$ cat config.mk
export PLATFORM = ihp-sg13g2
export DESIGN_NAME = inst_mem_loader
export DESIGN_NICKNAME = d
export VERILOG_FILES = /design/src/rtl/lagarto_loader_pkg.sv /design/src/rtl/loader_word_packer.sv /design/src/rtl/inst_mem_loader.sv
export SDC_FILE = /design/constraint.sdc
export NUM_CORES = 1
export LEC_CHECK = 0
export ABC_AREA = 1
export BUFFER_PORTS_ARGS = -buffer_cell sg13g2_buf_1
export CAP_MARGIN = 20
export CORE_AREA = 35 35 147 232
export CTS_BUF_LIST = sg13g2_buf_4 sg13g2_buf_8 sg13g2_buf_16
export CTS_CLUSTER_DIAMETER = 80
export DETAILED_ROUTE_END_ITERATION = 16
export DIE_AREA = 0 0 182 267
export HOLD_SLACK_MARGIN = 0.12
export SYNTH_ARGS = -nofsm -noshare
export SYNTH_HDL_FRONTEND = slang
export SYNTH_SLANG_ARGS = --single-unit
$ cat constraint.sdc
create_clock -name clk_i -period 1.81 [get_ports clk_i]
set_clock_uncertainty 0.05 [all_clocks]
set_input_delay 0.0905 -clock clk_i [delete_from_list [all_inputs] [get_ports clk_i]]
set_output_delay 0.0905 -clock clk_i [all_outputs]
set_load 0.02 [all_outputs]
$ cat src/rtl/lagarto_loader_pkg.sv
// Shared types and constants for the instruction-memory program loader.
package lagarto_loader_pkg;

  localparam int unsigned INST_W         = 32;
  localparam int unsigned BYTES_PER_INST = 4;

  typedef enum logic [1:0] {
    ST_IDLE    = 2'd0,
    ST_COLLECT = 2'd1,
    ST_WRITE   = 2'd2,
    ST_DONE    = 2'd3
  } loader_state_e;

endpackage

$ cat src/rtl/loader_word_packer.sv
// Assembles a little-endian byte stream into 32-bit words.
// word_valid_o flags that the byte accepted this cycle completes a word;
// the completed word is visible on word_o from the next cycle on.
module loader_word_packer
  import lagarto_loader_pkg::*;
(
  input  logic              clk_i,
  input  logic              rstn_i,
  input  logic              flush_i,
  input  logic              byte_en_i,
  input  logic [7:0]        byte_i,
  output logic [INST_W-1:0] word_o,
  output logic              word_valid_o
);

  logic [INST_W-1:0] word_r;
  logic [1:0]        idx_r;

  // Shift accepted bytes in from the top so byte 0 ends in the low lane after four bytes.
  always_ff @(posedge clk_i or negedge rstn_i) begin
    if (!rstn_i) begin
      word_r <= {INST_W{1'b0}};
      idx_r  <= 2'd0;
    end else if (flush_i) begin
      word_r <= {INST_W{1'b0}};
      idx_r  <= 2'd0;
    end else if (byte_en_i) begin
      word_r <= {byte_i, word_r[INST_W-1:8]};
      idx_r  <= idx_r + 2'd1;
    end else begin
      word_r <= word_r;
      idx_r  <= idx_r;
    end
  end

  assign word_o       = word_r;
  assign word_valid_o = byte_en_i && (idx_r == 2'(BYTES_PER_INST - 1));

endmodule

$ cat src/rtl/inst_mem_loader.sv
// Program loader: turns a byte stream into instruction-memory writes at
// consecutive word addresses and holds the core in reset until the image is in.
module inst_mem_loader
  import lagarto_loader_pkg::*;
#(
  parameter int unsigned       ADDR_W    = 16,
  parameter logic [ADDR_W-1:0] BASE_ADDR = 16'h0000
) (
  input  logic              clk_i,
  input  logic              rstn_i,
  input  logic              start_i,
  input  logic [15:0]       len_i,
  input  logic [7:0]        byte_i,
  input  logic              byte_valid_i,
  output logic              byte_ready_o,
  output logic              inst_we_o,
  output logic [ADDR_W-1:0] inst_addr_o,
  output logic [INST_W-1:0] instruction_o,
  output logic              core_rstn_o,
  output logic              busy_o,
  output logic              done_o,
  output logic              error_o
);

  // Wide enough to hold BASE_ADDR + 4*len_i without wrapping.
  localparam int unsigned EXT_W = ADDR_W + 19;

  loader_state_e     state_r, state_next_s;
  logic [15:0]       len_r, count_r;
  logic [ADDR_W-1:0] addr_r;
  logic              error_r, error_next_s;
  logic              byte_ready_r, inst_we_r, core_rstn_r, busy_r, done_r;
  logic              start_take_s, byte_accept_s, word_done_s, overflow_s;
  logic [EXT_W-1:0]  end_addr_s;
  logic [INST_W-1:0] word_s;

  assign start_take_s  = start_i && ((state_r == ST_IDLE) || (state_r == ST_DONE));
  assign byte_accept_s = byte_valid_i && byte_ready_r;
  assign end_addr_s    = EXT_W'(BASE_ADDR) + (EXT_W'(len_i) << 2);
  assign overflow_s    = end_addr_s > (EXT_W'(1'b1) << ADDR_W);

  loader_word_packer u_packer (
    .clk_i        (clk_i),
    .rstn_i       (rstn_i),
    .flush_i      (start_take_s),
    .byte_en_i    (byte_accept_s),
    .byte_i       (byte_i),
    .word_o       (word_s),
    .word_valid_o (word_done_s)
  );

  // Next-state and sticky-error decision.
  always_comb begin
    state_next_s = state_r;
    error_next_s = error_r;
    case (state_r)
      ST_IDLE, ST_DONE: begin
        if (start_i) begin
          error_next_s = 1'b0;
          if (len_i == 16'd0) begin
            state_next_s = ST_DONE;
          end else if (overflow_s) begin
            state_next_s = ST_DONE;
            error_next_s = 1'b1;
          end else begin
            state_next_s = ST_COLLECT;
          end
        end else begin
          state_next_s = state_r;
        end
      end
      ST_COLLECT: begin
        if (word_done_s) begin
          state_next_s = ST_WRITE;
        end else begin
          state_next_s = ST_COLLECT;
        end
      end
      ST_WRITE: begin
        if ((count_r + 16'd1) == len_r) begin
          state_next_s = ST_DONE;
        end else begin
          state_next_s = ST_COLLECT;
        end
      end
      default: begin
        state_next_s = ST_IDLE;
        error_next_s = 1'b0;
      end
    endcase
  end

  // State register and output flags decoded from the next state so they are registered.
  always_ff @(posedge clk_i or negedge rstn_i) begin
    if (!rstn_i) begin
      state_r      <= ST_IDLE;
      error_r      <= 1'b0;
      byte_ready_r <= 1'b0;
      inst_we_r    <= 1'b0;
      busy_r       <= 1'b0;
      done_r       <= 1'b0;
      core_rstn_r  <= 1'b0;
    end else begin
      state_r      <= state_next_s;
      error_r      <= error_next_s;
      byte_ready_r <= (state_next_s == ST_COLLECT);
      inst_we_r    <= (state_next_s == ST_WRITE);
      busy_r       <= (state_next_s == ST_COLLECT) || (state_next_s == ST_WRITE);
      done_r       <= (state_next_s == ST_DONE);
      core_rstn_r  <= (state_next_s == ST_DONE) && !error_next_s;
    end
  end

  // Length latch, word counter and write address; the address advances after each write cycle.
  always_ff @(posedge clk_i or negedge rstn_i) begin
    if (!rstn_i) begin
      len_r   <= 16'd0;
      count_r <= 16'd0;
      addr_r  <= BASE_ADDR;
    end else if (start_take_s) begin
      len_r   <= len_i;
      count_r <= 16'd0;
      addr_r  <= BASE_ADDR;
    end else if (state_r == ST_WRITE) begin
      len_r   <= len_r;
      count_r <= count_r + 16'd1;
      addr_r  <= addr_r + ADDR_W'(3'd4);
    end else begin
      len_r   <= len_r;
      count_r <= count_r;
      addr_r  <= addr_r;
    end
  end

  assign byte_ready_o  = byte_ready_r;
  assign inst_we_o     = inst_we_r;
  assign inst_addr_o   = addr_r;
  assign instruction_o = word_s;
  assign core_rstn_o   = core_rstn_r;
  assign busy_o        = busy_r;
  assign done_o        = done_r;
  assign error_o       = error_r;

endmodule

==> metrics.md, run 1 <==
| Metric | Value |
|---|---|
| Status | finished with violations |
| Failing checks | fanout limit |
| Starting Density | around a third |
| Tap Count | 0 |
| CTS Root Cell | buf_8 |
| Count of final hold-check violations | 0 |
| Core Region | roughly 22000 µm² |
| Placed Cells | roughly 580 |
| Hold path endpoint | u_packer.word_o[4] |
| Largest net degree at the start of global routing | 17 |
| # IOs | slightly above 80 |
| # nets final | about 660 |
| CP Max Fanout | 5 |
| Die H | 267 µm |
| First-pass GRT wire length | 25740 µm |
| VDD IR max | 0.01119 V |
| Grt ovf | 0 |
| Longest Clk Path Bufs | 2 |
| Initial antenna violation count | 0 |
| Register area | 4315 µm² |
| Reg2reg end | busy_o |
| Diode count | 0 |
| Fin worst setup slack | between 0.003 and 0.004 ns |
| Hold Path Cell Cnt | 2 |
| Vias in the first global route | about 3700 |
| RR Startpoint | count_r[0] |
| CTS tree | built |
| All-Layer GR Usage | under 10% |
| Vias per cell | ~5.7 |
| # clock sinks | 88 |
| P&R area growth vs syn | 30.34% |
| Seq cells post-synth | between 80 and 90 |
| RSZ-0062 raised after global routing | true |
| Power per Cell Area | 744.2 nW/µm² |
| Slew HR | 89.61% |
| RePlAce Congestion | roughly 0.54 |
| Worst path arrival time | about 1.9 ns |
| Hold Path Origin | u_packer.word_o[4] |
| Final wirelength | 16550 µm |
| Total number of vias | between 3000 and 4000 |
| Max cap viols | 0 |
| LEAKAGE | around 800 nW |
| Mapped Cells | between 400 and 500 |
| Fmax | approximately 550 MHz |
| Commonest non-fill, non-tap cells in the layout | 125 x buf_1, 86 x dfrbpq_1, 81 x inv_1 |
| Worst-margin pin slew | around 0.26 ns |
| Max-fanout violation count | 1 |
| Layout fillers | 1312 |
| CP Launch Type | register |
| CTS H-tree depth | 4 |
| Register area share after synthesis | roughly 58% |
| Tcrit/Tclk final | ~100% |
| Die area | 48590 µm² |
| Share of post-route cells with drive strength above 1 | approximately 8.8% |
| Num CTS Buffers | 17 |
| DRC viols | 0 |
| Syn Area/Cell | between 15 and 20 µm² |
| Count of final setup violators | 0 |
| CP Capture Type | register |
| DRT Pass-1 Iters | 4 |
| Post-route insts no fill | 635 |
| I/O Buffers | 79 |
| Hold Path Class | register to register |
| Yosys cell types | 23 |
| Clk slew on worst S/H paths | about 0.030 ns |
| Pre-CTS WS | -0.07968 ns |
| Reg-to-reg slack, setup | between 0.003 and 0.004 ns |
| Multi-input logic area | 2644 µm² |
| Die width | ~180 µm |
| Antenna-violating nets left | 0 |
| Rows | just over 50 |
| Synth Flop Type | dfrbpq_1 |
| Critical Path RT | between 1.5 and 2 ns |
| Synthesized cell area | 7415 µm² |
| R2R depth | 19 |
| WL/cell | between 20 and 30 µm |
| Clock Latency Late Sink | 0.30 ns |
| Final max-slew violation count | 0 |
| Initial detailed-routing violation count | between 150 and 200 |
| Final HPWL DP | approximately 13000 µm |
| Final min period | about 1.8 ns |
| YS warnings | 1 |
| Commonest non-fill, non-tap cell in the layout | buf_1 |
| Critical path class | register to register |
[per-stage QoR]
stage	total power, mW	utilization, %	TNS, ns	hold WS, ns	instance area (µm²)
after floorplan	4.601	-	-0.08127	0.1375	7423
after global placement	5.163	38.13	-0.02385	0.2068	8221
after detailed placement	5.198	38.13	-0.2751	0.2135	8221
after CTS	7.227	44.17	-0.01721	0.2466	9524
after global routing	7.554	44.83	-0.5312	0.2615	9665
final	7.193	44.83	0	0.2413	9665
[cells in the mapped netlist, types with 4 or more instances]
master,n,area share (%)
dfrbpq_1,88,58
nand4_1,4,0.59
nand2b_1,4,0.49
mux2_1,5,1.2
nand2_1,75,7.3
xor2_1,5,0.98
nor2_1,33,3.2
nor3_1,11,1.3
nand3_1,52,6.4
xnor2_1,10,2.0
buf_1,17,1.7
o21ai_1,59,7.2
inv_1,73,5.4
a21oi_1,13,1.6
[registers in the layout, summed over array words and instances, names as in the netlist, 2 cells and up]
name / count
state_r: 2
inst_addr_o: 14
u_packer.idx_r: 2
u_packer.word_o: 32
count_r: 16
len_r: 16
[worst max-delay path: stages (launching register included)]
cell      delay, ns
dfrbpq_2       0.20
buf_8          0.08
nand4_1        0.19
nand2_1        0.11
nand2_2        0.06
nand2_1        0.05
nand2_2        0.05
nor2_2         0.06
nand2_1        0.05
nor2_1         0.06
nand2_1        0.07
nor2_2         0.06
nand2_2        0.06
nor2_2         0.06
nand3_1        0.10
nor2b_2        0.06
nand3_1        0.08
buf_4          0.10
nand3_1        0.05
nand2_1        0.06
[logic make-up after synthesis]
group           share of synthesized area, %
flops                                  58.14
other cells                          0.09787
simple gates                           21.31
compound gates                         8.955
mux                                    1.223
xor+xnor                               2.936
buf+inv                                7.340
[power by group]
part	internal, mW	total, mW	switching [mW]
combinational	0.582	1.53	0.947
sequential	3.48	3.73	0.252
clock	1.33	1.93	0.597
[final cells by class]
class	count	area share [%]
Tie cell	2	0.1502
Clock buffer	17	7.753
Sequential cell	88	44.64
Multi-Input combinational cell	284	27.35
Inverter	73	4.111
Clock inverter	8	0.4505
Timing Repair Buffer	163	15.54
[metal layers]
layer,vias to the layer above,wire length (µm),GRT usage (%)
Metal5,-,0,0
Metal4,0,563,0.4158
Metal1,1904,-,-
Metal3,76,6913,7.094
Metal2,1629,9071,11.80
[repair_timing]
item	4_1_cts	5_1_grt
setup endpoints to repair	6	9
setup buffers	1	5
hold endpoints to repair	33	0
gates resized for setup	4	26
hold buffers	29	0
pin swaps	1	5
[how the worst max path moves through the flow]
stage          endpoint  slack [ns]       start  cells after the start
2_1_floorplan    busy_o       -0.04  count_r[0]                     12
3_3_place_gp     busy_o       -0.02  count_r[0]                     20
3_5_place_dp     busy_o       -0.08  count_r[1]                     18
4_1_cts          busy_o       -0.02  count_r[1]                     19
5_1_grt          busy_o       -0.16  count_r[0]                     14
6_report         busy_o       0.003  count_r[0]                     19
(Power assumes the default switching activity.)
==> run 2: changes to the inputs <==
--- a/config.mk
+++ b/config.mk
@@ -8,12 +8,13 @@
 export ABC_AREA = 1
 export BUFFER_PORTS_ARGS = -buffer_cell sg13g2_buf_1
 export CAP_MARGIN = 20
-export CORE_AREA = 35 35 147 232
+export CORE_AREA = 35 35 134 209
 export CTS_BUF_LIST = sg13g2_buf_4 sg13g2_buf_8 sg13g2_buf_16
 export CTS_CLUSTER_DIAMETER = 80
 export DETAILED_ROUTE_END_ITERATION = 16
-export DIE_AREA = 0 0 182 267
+export DIE_AREA = 0 0 169 244
 export HOLD_SLACK_MARGIN = 0.12
+export PLACE_DENSITY = 0.7
 export SYNTH_ARGS = -nofsm -noshare
 export SYNTH_HDL_FRONTEND = slang
 export SYNTH_SLANG_ARGS = --single-unit
==> constraint.sdc (replaced) <==
create_clock -name clk_i -period 1.81 [get_ports clk_i]
set_clock_uncertainty 0.05 [all_clocks]
set_input_delay 0.181 -clock clk_i [delete_from_list [all_inputs] [get_ports clk_i]]
set_output_delay 0.181 -clock clk_i [all_outputs]
set_load 0.02 [all_outputs]
==> run 2 against run 1 <==
Combinational power is 3% lower; count of clock-buffer cells in the layout unchanged; the flow finishes with violations (fanout limit, setup timing); final area about the same; via count increased by 1.7%; utilization is 13 points higher; cell count rose by 1.7%.
==> metrics.md, run 2 (synthesis results as in run 1) <==
| Metric | Value |
|---|---|
| Clock Latency Late Sink | 0.30 ns (about the same) |
| Tap Count | 0 (unchanged) |
| Max cap viols | 0 (unchanged) |
| RePlAce Congestion | 0.5535 (was 0.5356) |
| Critical Path RT | 1.93 ns (about the same) |
| Starting Density | 44.09% (was 34.39%) |
| Initial detailed-routing violation count | 201 (was 160) |
| Aggregate negative setup slack | -0.08700 ns (was 0 ns) |
| First-pass GRT wire length | 25060 µm (was 25740 µm) |
| All-Layer GR Usage | 5.493% (was 4.701%) |
| CP delay by family, top | simple AND/OR/NAND/NOR gates (unchanged) |
| Pre-CTS WS | -0.04500 ns (was -0.07968 ns) |
| # clock sinks | 88 (unchanged) |
| CP Capture Type | register (unchanged) |
| CP bufs+invs | 2 (unchanged) |
| WL/cell | 25.68 µm (was 26.06 µm) |
| # IOs | 82 (unchanged) |
| Post-route insts no fill | 646 (was 635) |
| I/O Buffers | 79 (unchanged) |
| CTS tree | built (unchanged) |
| Slew HR | 89.57% (was 89.61%) |
| Largest net degree at the start of global routing | 17 (unchanged) |
| Final core occ | 57.44% (was 44.83%) |
| Die width | 169 µm (was 182 µm) |
| Tcrit/Tclk final | 101.5% (was 99.83%) |
| Hold Slack | 0.1592 ns (was 0.2413 ns) |
| Failing checks | fanout limit, setup timing (was fanout limit) |
| Critical Path, Cell by Cell | nand3_1, nor3_2, nand4_1, buf_2, nor3_2, nand3_1, nor3_2, nand3_1, nand2_2, nand2_2, nand2_2, nand3_1, buf_2, nand3_1 (was buf_8, nand4_1, nand2_1, nand2_2, nand2_1, nand2_2, nor2_2, nand2_1, nor2_1, nand2_1, nor2_2, nand2_2, nor2_2, nand3_1, nor2b_2, nand3_1, buf_4, nand3_1, nand2_1) |
| Diode count | 0 (unchanged) |
| Critical path class | register to register (unchanged) |
| Total number of vias | 3671 (was 3609) |
| Total power | 7.174 mW (was 7.193 mW) |
| Max reg flops | 32 (unchanged) |
| Crit. path cell count | 14 (was 19) |
| Hold Path Class | input port to register (was register to register) |
| Power per Cell Area | 742.5 nW/µm² (was 744.2 nW/µm²) |
| Status | finished with violations (unchanged) |
| Worst-margin pin slew | 0.2616 ns (was 0.2605 ns) |
| Count of final setup violators | 4 (was 0) |
| Fmax | 544.1 MHz (was 553.4 MHz) |
| Final min period | 1.838 ns (was 1.807 ns) |
| Initial antenna violation count | 0 (unchanged) |
| Placed Cells | 585 (was 575) |
| Rows | 45 (was 51) |
| Share of post-route cells with drive strength above 1 | 7.585% (was 8.819%) |
| Die area | 41240 µm² (was 48590 µm²) |
| CTS H-tree depth | 4 (unchanged) |
| RSZ-0062 raised after global routing | true (unchanged) |
| Antenna-violating nets left | 0 (unchanged) |
| Most common cell on crit path | nand3_1 (was nand2_1) |
| LEAKAGE | 509.3 nW (was 798.3 nW) |
| Final max-slew violation count | 0 (unchanged) |
| CTS Root Cell | buf_8 (unchanged) |
| DRT Pass-1 Iters | 4 (unchanged) |
| Hold Path Cell Cnt | 3 (was 2) |
| P&R area growth vs syn | 30.29% (was 30.34%) |
| Grt ovf | 0 (unchanged) |
| DRC viols | 0 (unchanged) |
| Final wirelength | 16590 µm (was 16550 µm) |
| Vias per cell | 5.683 (about the same) |
| CP Launch Type | register (unchanged) |
| R2R depth | 14 (was 19) |
| Fin worst setup slack | -0.02802 ns (was 0.003003 ns) |
| Longest Clk Path Bufs | 2 (unchanged) |
| Clk slew on worst S/H paths | 0.03 ns (about the same) |
| Vias in the first global route | 3657 (was 3719) |
| VDD IR max | 0.007400 V (was 0.01119 V) |
| Worst path arrival time | 1.95 ns (was 1.93 ns) |
| # nets final | 668 (was 657) |
| Die H | 244 µm (was 267 µm) |
| Max-fanout violation count | 1 (unchanged) |
| Commonest non-fill, non-tap cell in the layout | buf_1 (unchanged) |
| Core Region | 16820 µm² (was 21560 µm²) |
| CP peak stage delay | 0.19 ns (was 0.20 ns) |
| Commonest non-fill, non-tap cells in the layout | 139 x buf_1, 86 x dfrbpq_1, 81 x inv_1 (was 125 x buf_1, 86 x dfrbpq_1, 81 x inv_1) |
| CP Max Fanout | 3 (was 5) |
| Final instance area | 9662 µm² (was 9665 µm²) |
| DP Area | 8288 µm² (was 8221 µm²) |
| Num CTS Buffers | 17 (unchanged) |
| Count of final hold-check violations | 0 (unchanged) |
| Crit-path slowest cell | dfrbpq_2 (unchanged) |
| Final HPWL DP | 13190 µm (was 13380 µm) |
## run 2: cell types whose count changed in the layout (fill, tap and decap cells not counted), sizes merged
| cell | delta |
|---|---|
| dlygate4sd3 | -4 |
| buf | +15 |
## run 2: report_power, final
part,internal [mW],switching (mW)
Sequential,3.48,0.269
Clock,1.33,0.600
Combinational,0.552,0.937
Total,5.37,1.81
## run 2: metal layers
layer / global-route usage (%) / wire length (µm) / vias to the layer above
Metal1: - / - / 1935
Metal2: 13.83 / 8729 / 1668
Metal3: 8.703 / 7530 / 68
Metal5: 0 / 0 / -
Metal4: 0 / 328 / 0
## run 2: worst paths after layout
kind | start | endpoint | slack (ns)
max in group asynchronous | rstn_i | u_packer.word_o[23] | 0.67
worst min-delay path | start_i | state_r[0] | 0.16
worst max-delay path | count_r[0] | state_r[1] | -0.03
worst min register to register | u_packer.word_o[4] | u_packer.word_o[4] | 0.24
min in group asynchronous | rstn_i | u_packer.idx_r[1] | 0.48
worst max register to register | count_r[0] | state_r[1] | -0.03
## run 2: final cells by class
class                   count  area (µm²)
clock inverters             8       43.55
inverters                  73       397.4
repair buffers            174        1533
clock buffers              17       749.3
multi-input cells         284        2609
flip-flops and latches     88        4315
fillers                   910        7158
tie cells                   2       14.52
## run 2: what timing repair did
action | CTS | global route
pin swaps | 2 | 3
hold buffers | 25 | 0
setup endpoints to repair | 6 | 9
gates resized for setup | 7 | 21
setup buffers | 3 | 10
hold endpoints to repair | 25 | 0
## run 2: tightest hold or removal path, stage by stage
cell and delay [ns]:
buf_1 0.08, nor2_1 0.09, a21oi_1 0.11
==> run 3: changes to the inputs <==
--- a/config.mk
+++ b/config.mk
@@ -8,13 +8,14 @@
 export ABC_AREA = 1
 export BUFFER_PORTS_ARGS = -buffer_cell sg13g2_buf_1
 export CAP_MARGIN = 20
-export CORE_AREA = 35 35 134 209
+export CORE_AREA = 35 35 185 151
 export CTS_BUF_LIST = sg13g2_buf_4 sg13g2_buf_8 sg13g2_buf_16
 export CTS_CLUSTER_DIAMETER = 80
 export DETAILED_ROUTE_END_ITERATION = 16
-export DIE_AREA = 0 0 169 244
+export DIE_AREA = 0 0 220 186
 export HOLD_SLACK_MARGIN = 0.12
 export PLACE_DENSITY = 0.7
 export SYNTH_ARGS = -nofsm -noshare
 export SYNTH_HDL_FRONTEND = slang
 export SYNTH_SLANG_ARGS = --single-unit
+export TNS_END_PERCENT = 100
==> run 3 against run 2 <==
Largest cell class unchanged; register-to-register slack barely moved; flip-flop and latch count did not move; global-route usage fell by 0.12 points; hold slack improved by 0.0097 ns; the run still ends with fanout limit, setup timing unresolved; via count fell by 0.82%; sequential share of layout area barely moved.
==> metrics.md, run 3 (synthesis results as in run 1) <==
| Metric | Value |
|---|---|
| Status | finished with violations (unchanged) |
| Failing checks | fanout limit, setup timing (unchanged) |
| Initial antenna violation count | 0 (unchanged) |
| Max reg flops | 32 (unchanged) |
| Post-route insts no fill | 649 (was 646) |
| Worst path arrival time | 1.96 ns (was 1.95 ns) |
| Diode count | 0 (unchanged) |
| VDD IR max | 0.008444 V (was 0.007400 V) |
| # clock sinks | 88 (unchanged) |
| # IOs | 82 (unchanged) |
| Tap Count | 0 (unchanged) |
| Most common cell on crit path | nand3_1 (unchanged) |
| CP Capture Type | register (unchanged) |
| Total number of vias | 3641 (was 3671) |
| Hold Path Class | input port to asynchronous set/reset pin (was input port to register) |
| Critical path class | register to register (unchanged) |
| Commonest non-fill, non-tap cell in the layout | buf_1 (unchanged) |
| CP delay by family, top | simple AND/OR/NAND/NOR gates (unchanged) |
| DRT Pass-1 Iters | 4 (unchanged) |
| CP Launch Type | register (unchanged) |
| Total power | 7.161 mW (was 7.174 mW) |
| CTS Root Cell | buf_8 (unchanged) |
| P&R area growth vs syn | 30.44% (was 30.29%) |
| # nets final | 671 (was 668) |
| Starting Density | 45.17% (was 44.09%) |
| DRC viols | 0 (unchanged) |
| Max cap viols | 0 (unchanged) |
| Pre-CTS WS | -0.03858 ns (was -0.04500 ns) |
| Crit-path slowest cell | dfrbpq_2 (unchanged) |
| CP Max Fanout | 3 (unchanged) |
| Commonest non-fill, non-tap cells in the layout | 151 x buf_1, 85 x dfrbpq_1, 81 x inv_1 (was 139 x buf_1, 86 x dfrbpq_1, 81 x inv_1) |
| Vias per cell | 5.610 (was 5.683) |
| RePlAce Congestion | 0.5107 (was 0.5535) |
| RSZ-0062 raised after global routing | true (unchanged) |
| Critical Path, Cell by Cell | nand3_1, nor3_2, buf_1, buf_1, nand3_1, nand2b_1, nand2_2, xor2_1, nand2_1, nor2_1, nand2_1, nor2_2, nand3_1, nor2b_2, nand3_1, buf_1, nand3_1 (was nand3_1, nor3_2, nand4_1, buf_2, nor3_2, nand3_1, nor3_2, nand3_1, nand2_2, nand2_2, nand2_2, nand3_1, buf_2, nand3_1) |
| CTS H-tree depth | 4 (unchanged) |
| Die H | 186 µm (was 244 µm) |
| CP peak stage delay | 0.21 ns (was 0.19 ns) |
| Max-fanout violation count | 1 (unchanged) |
| Final wirelength | 16410 µm (was 16590 µm) |
| Die width | 220 µm (was 169 µm) |
| All-Layer GR Usage | 5.369% (was 5.493%) |
| Initial detailed-routing violation count | 140 (was 201) |
| WL/cell | 25.28 µm (was 25.68 µm) |
| Clock Latency Late Sink | 0.29 ns (was 0.30 ns) |
| Die area | 40920 µm² (was 41240 µm²) |
| Placed Cells | 583 (was 585) |
| Vias in the first global route | 3722 (was 3657) |
| Num CTS Buffers | 17 (unchanged) |
| Fin worst setup slack | -0.03869 ns (was -0.02802 ns) |
| Tcrit/Tclk final | 102.1% (was 101.5%) |
| Aggregate negative setup slack | -0.09209 ns (was -0.08700 ns) |
| LEAKAGE | 488.0 nW (was 509.3 nW) |
| Clk slew on worst S/H paths | 0.03 ns (about the same) |
| Final min period | 1.849 ns (was 1.838 ns) |
| Count of final hold-check violations | 0 (unchanged) |
| Grt ovf | 0 (unchanged) |
| Hold Slack | 0.1689 ns (was 0.1592 ns) |
| Critical Path RT | 1.92 ns (was 1.93 ns) |
| Count of final setup violators | 4 (unchanged) |
| Antenna-violating nets left | 0 (unchanged) |
| Fmax | 540.9 MHz (was 544.1 MHz) |
| CP bufs+invs | 3 (was 2) |
| First-pass GRT wire length | 25230 µm (was 25060 µm) |
| Final max-slew violation count | 0 (unchanged) |
| Power per Cell Area | 740.3 nW/µm² (was 742.5 nW/µm²) |
| I/O Buffers | 79 (unchanged) |
| Core Region | 16420 µm² (was 16820 µm²) |
| Largest net degree at the start of global routing | 17 (unchanged) |
| Final HPWL DP | 12720 µm (was 13190 µm) |
| Worst-margin pin slew | 0.2467 ns (was 0.2616 ns) |
| Share of post-route cells with drive strength above 1 | 6.934% (was 7.585%) |
| Longest Clk Path Bufs | 2 (unchanged) |
| CTS tree | built (unchanged) |
| Slew HR | 90.16% (was 89.57%) |
| Rows | 29 (was 45) |
run 3: layout make-up:
class / instances / area (µm²)
clock buffer: 17 / 749.3
clock inverter: 8 / 43.55
fill: 850 / 6744
inverter: 73 / 397.4
multi-input combinational: 284 / 2624
sequential: 88 / 4316
tie: 2 / 14.52
timing repair buffer: 177 / 1528
run 3: per-stage QoR:
stage                     cell area [µm²]  util [%]
after global placement               8263     50.33
after floorplan                      7423         -
after CTS                            9571     58.30
final                                9673     58.92
after detailed placement             8263     50.33
after global routing                 9673     58.92
run 3: worst paths after layout:
path / start / endpoint / slack [ns] / cells after the start
setup / recovery: count_r[0] / state_r[1] / -0.04 / 17
hold / removal: rstn_i / u_packer.word_o[11] / 0.17 / 1
setup reg to reg: count_r[0] / state_r[1] / -0.04 / 17
hold reg to reg: u_packer.idx_r[1] / u_packer.idx_r[1] / 0.25 / 2
max in group asynchronous: rstn_i / u_packer.word_o[10] / 0.98 / 3
min in group clk_i: byte_valid_i / u_packer.word_o[8] / 0.19 / 5
run 3: routing by layer:
layer	track usage, %	vias to the layer above	routed length [µm]
Metal1	-	1926	-
Metal2	14.02	1644	9212
Metal3	8.104	71	6794
Metal4	0	0	401
Metal5	0	-	0
run 3: timing repair:
item / CTS / global route
pin swaps: 10 / 10
setup buffers: 13 / 5
endpoints found under the hold margin: 25 / 0
endpoints found under the setup margin: 6 / 9
gates resized for setup: 5 / 20
hold buffers: 25 / 0
run 3: power breakdown:
| part | switching, mW | internal [mW] | total (mW) |
|---|---|---|---|
| Combinational | 0.940 | 0.539 | 1.48 |
| Sequential | 0.267 | 3.48 | 3.75 |
| Clock | 0.598 | 1.33 | 1.93 |
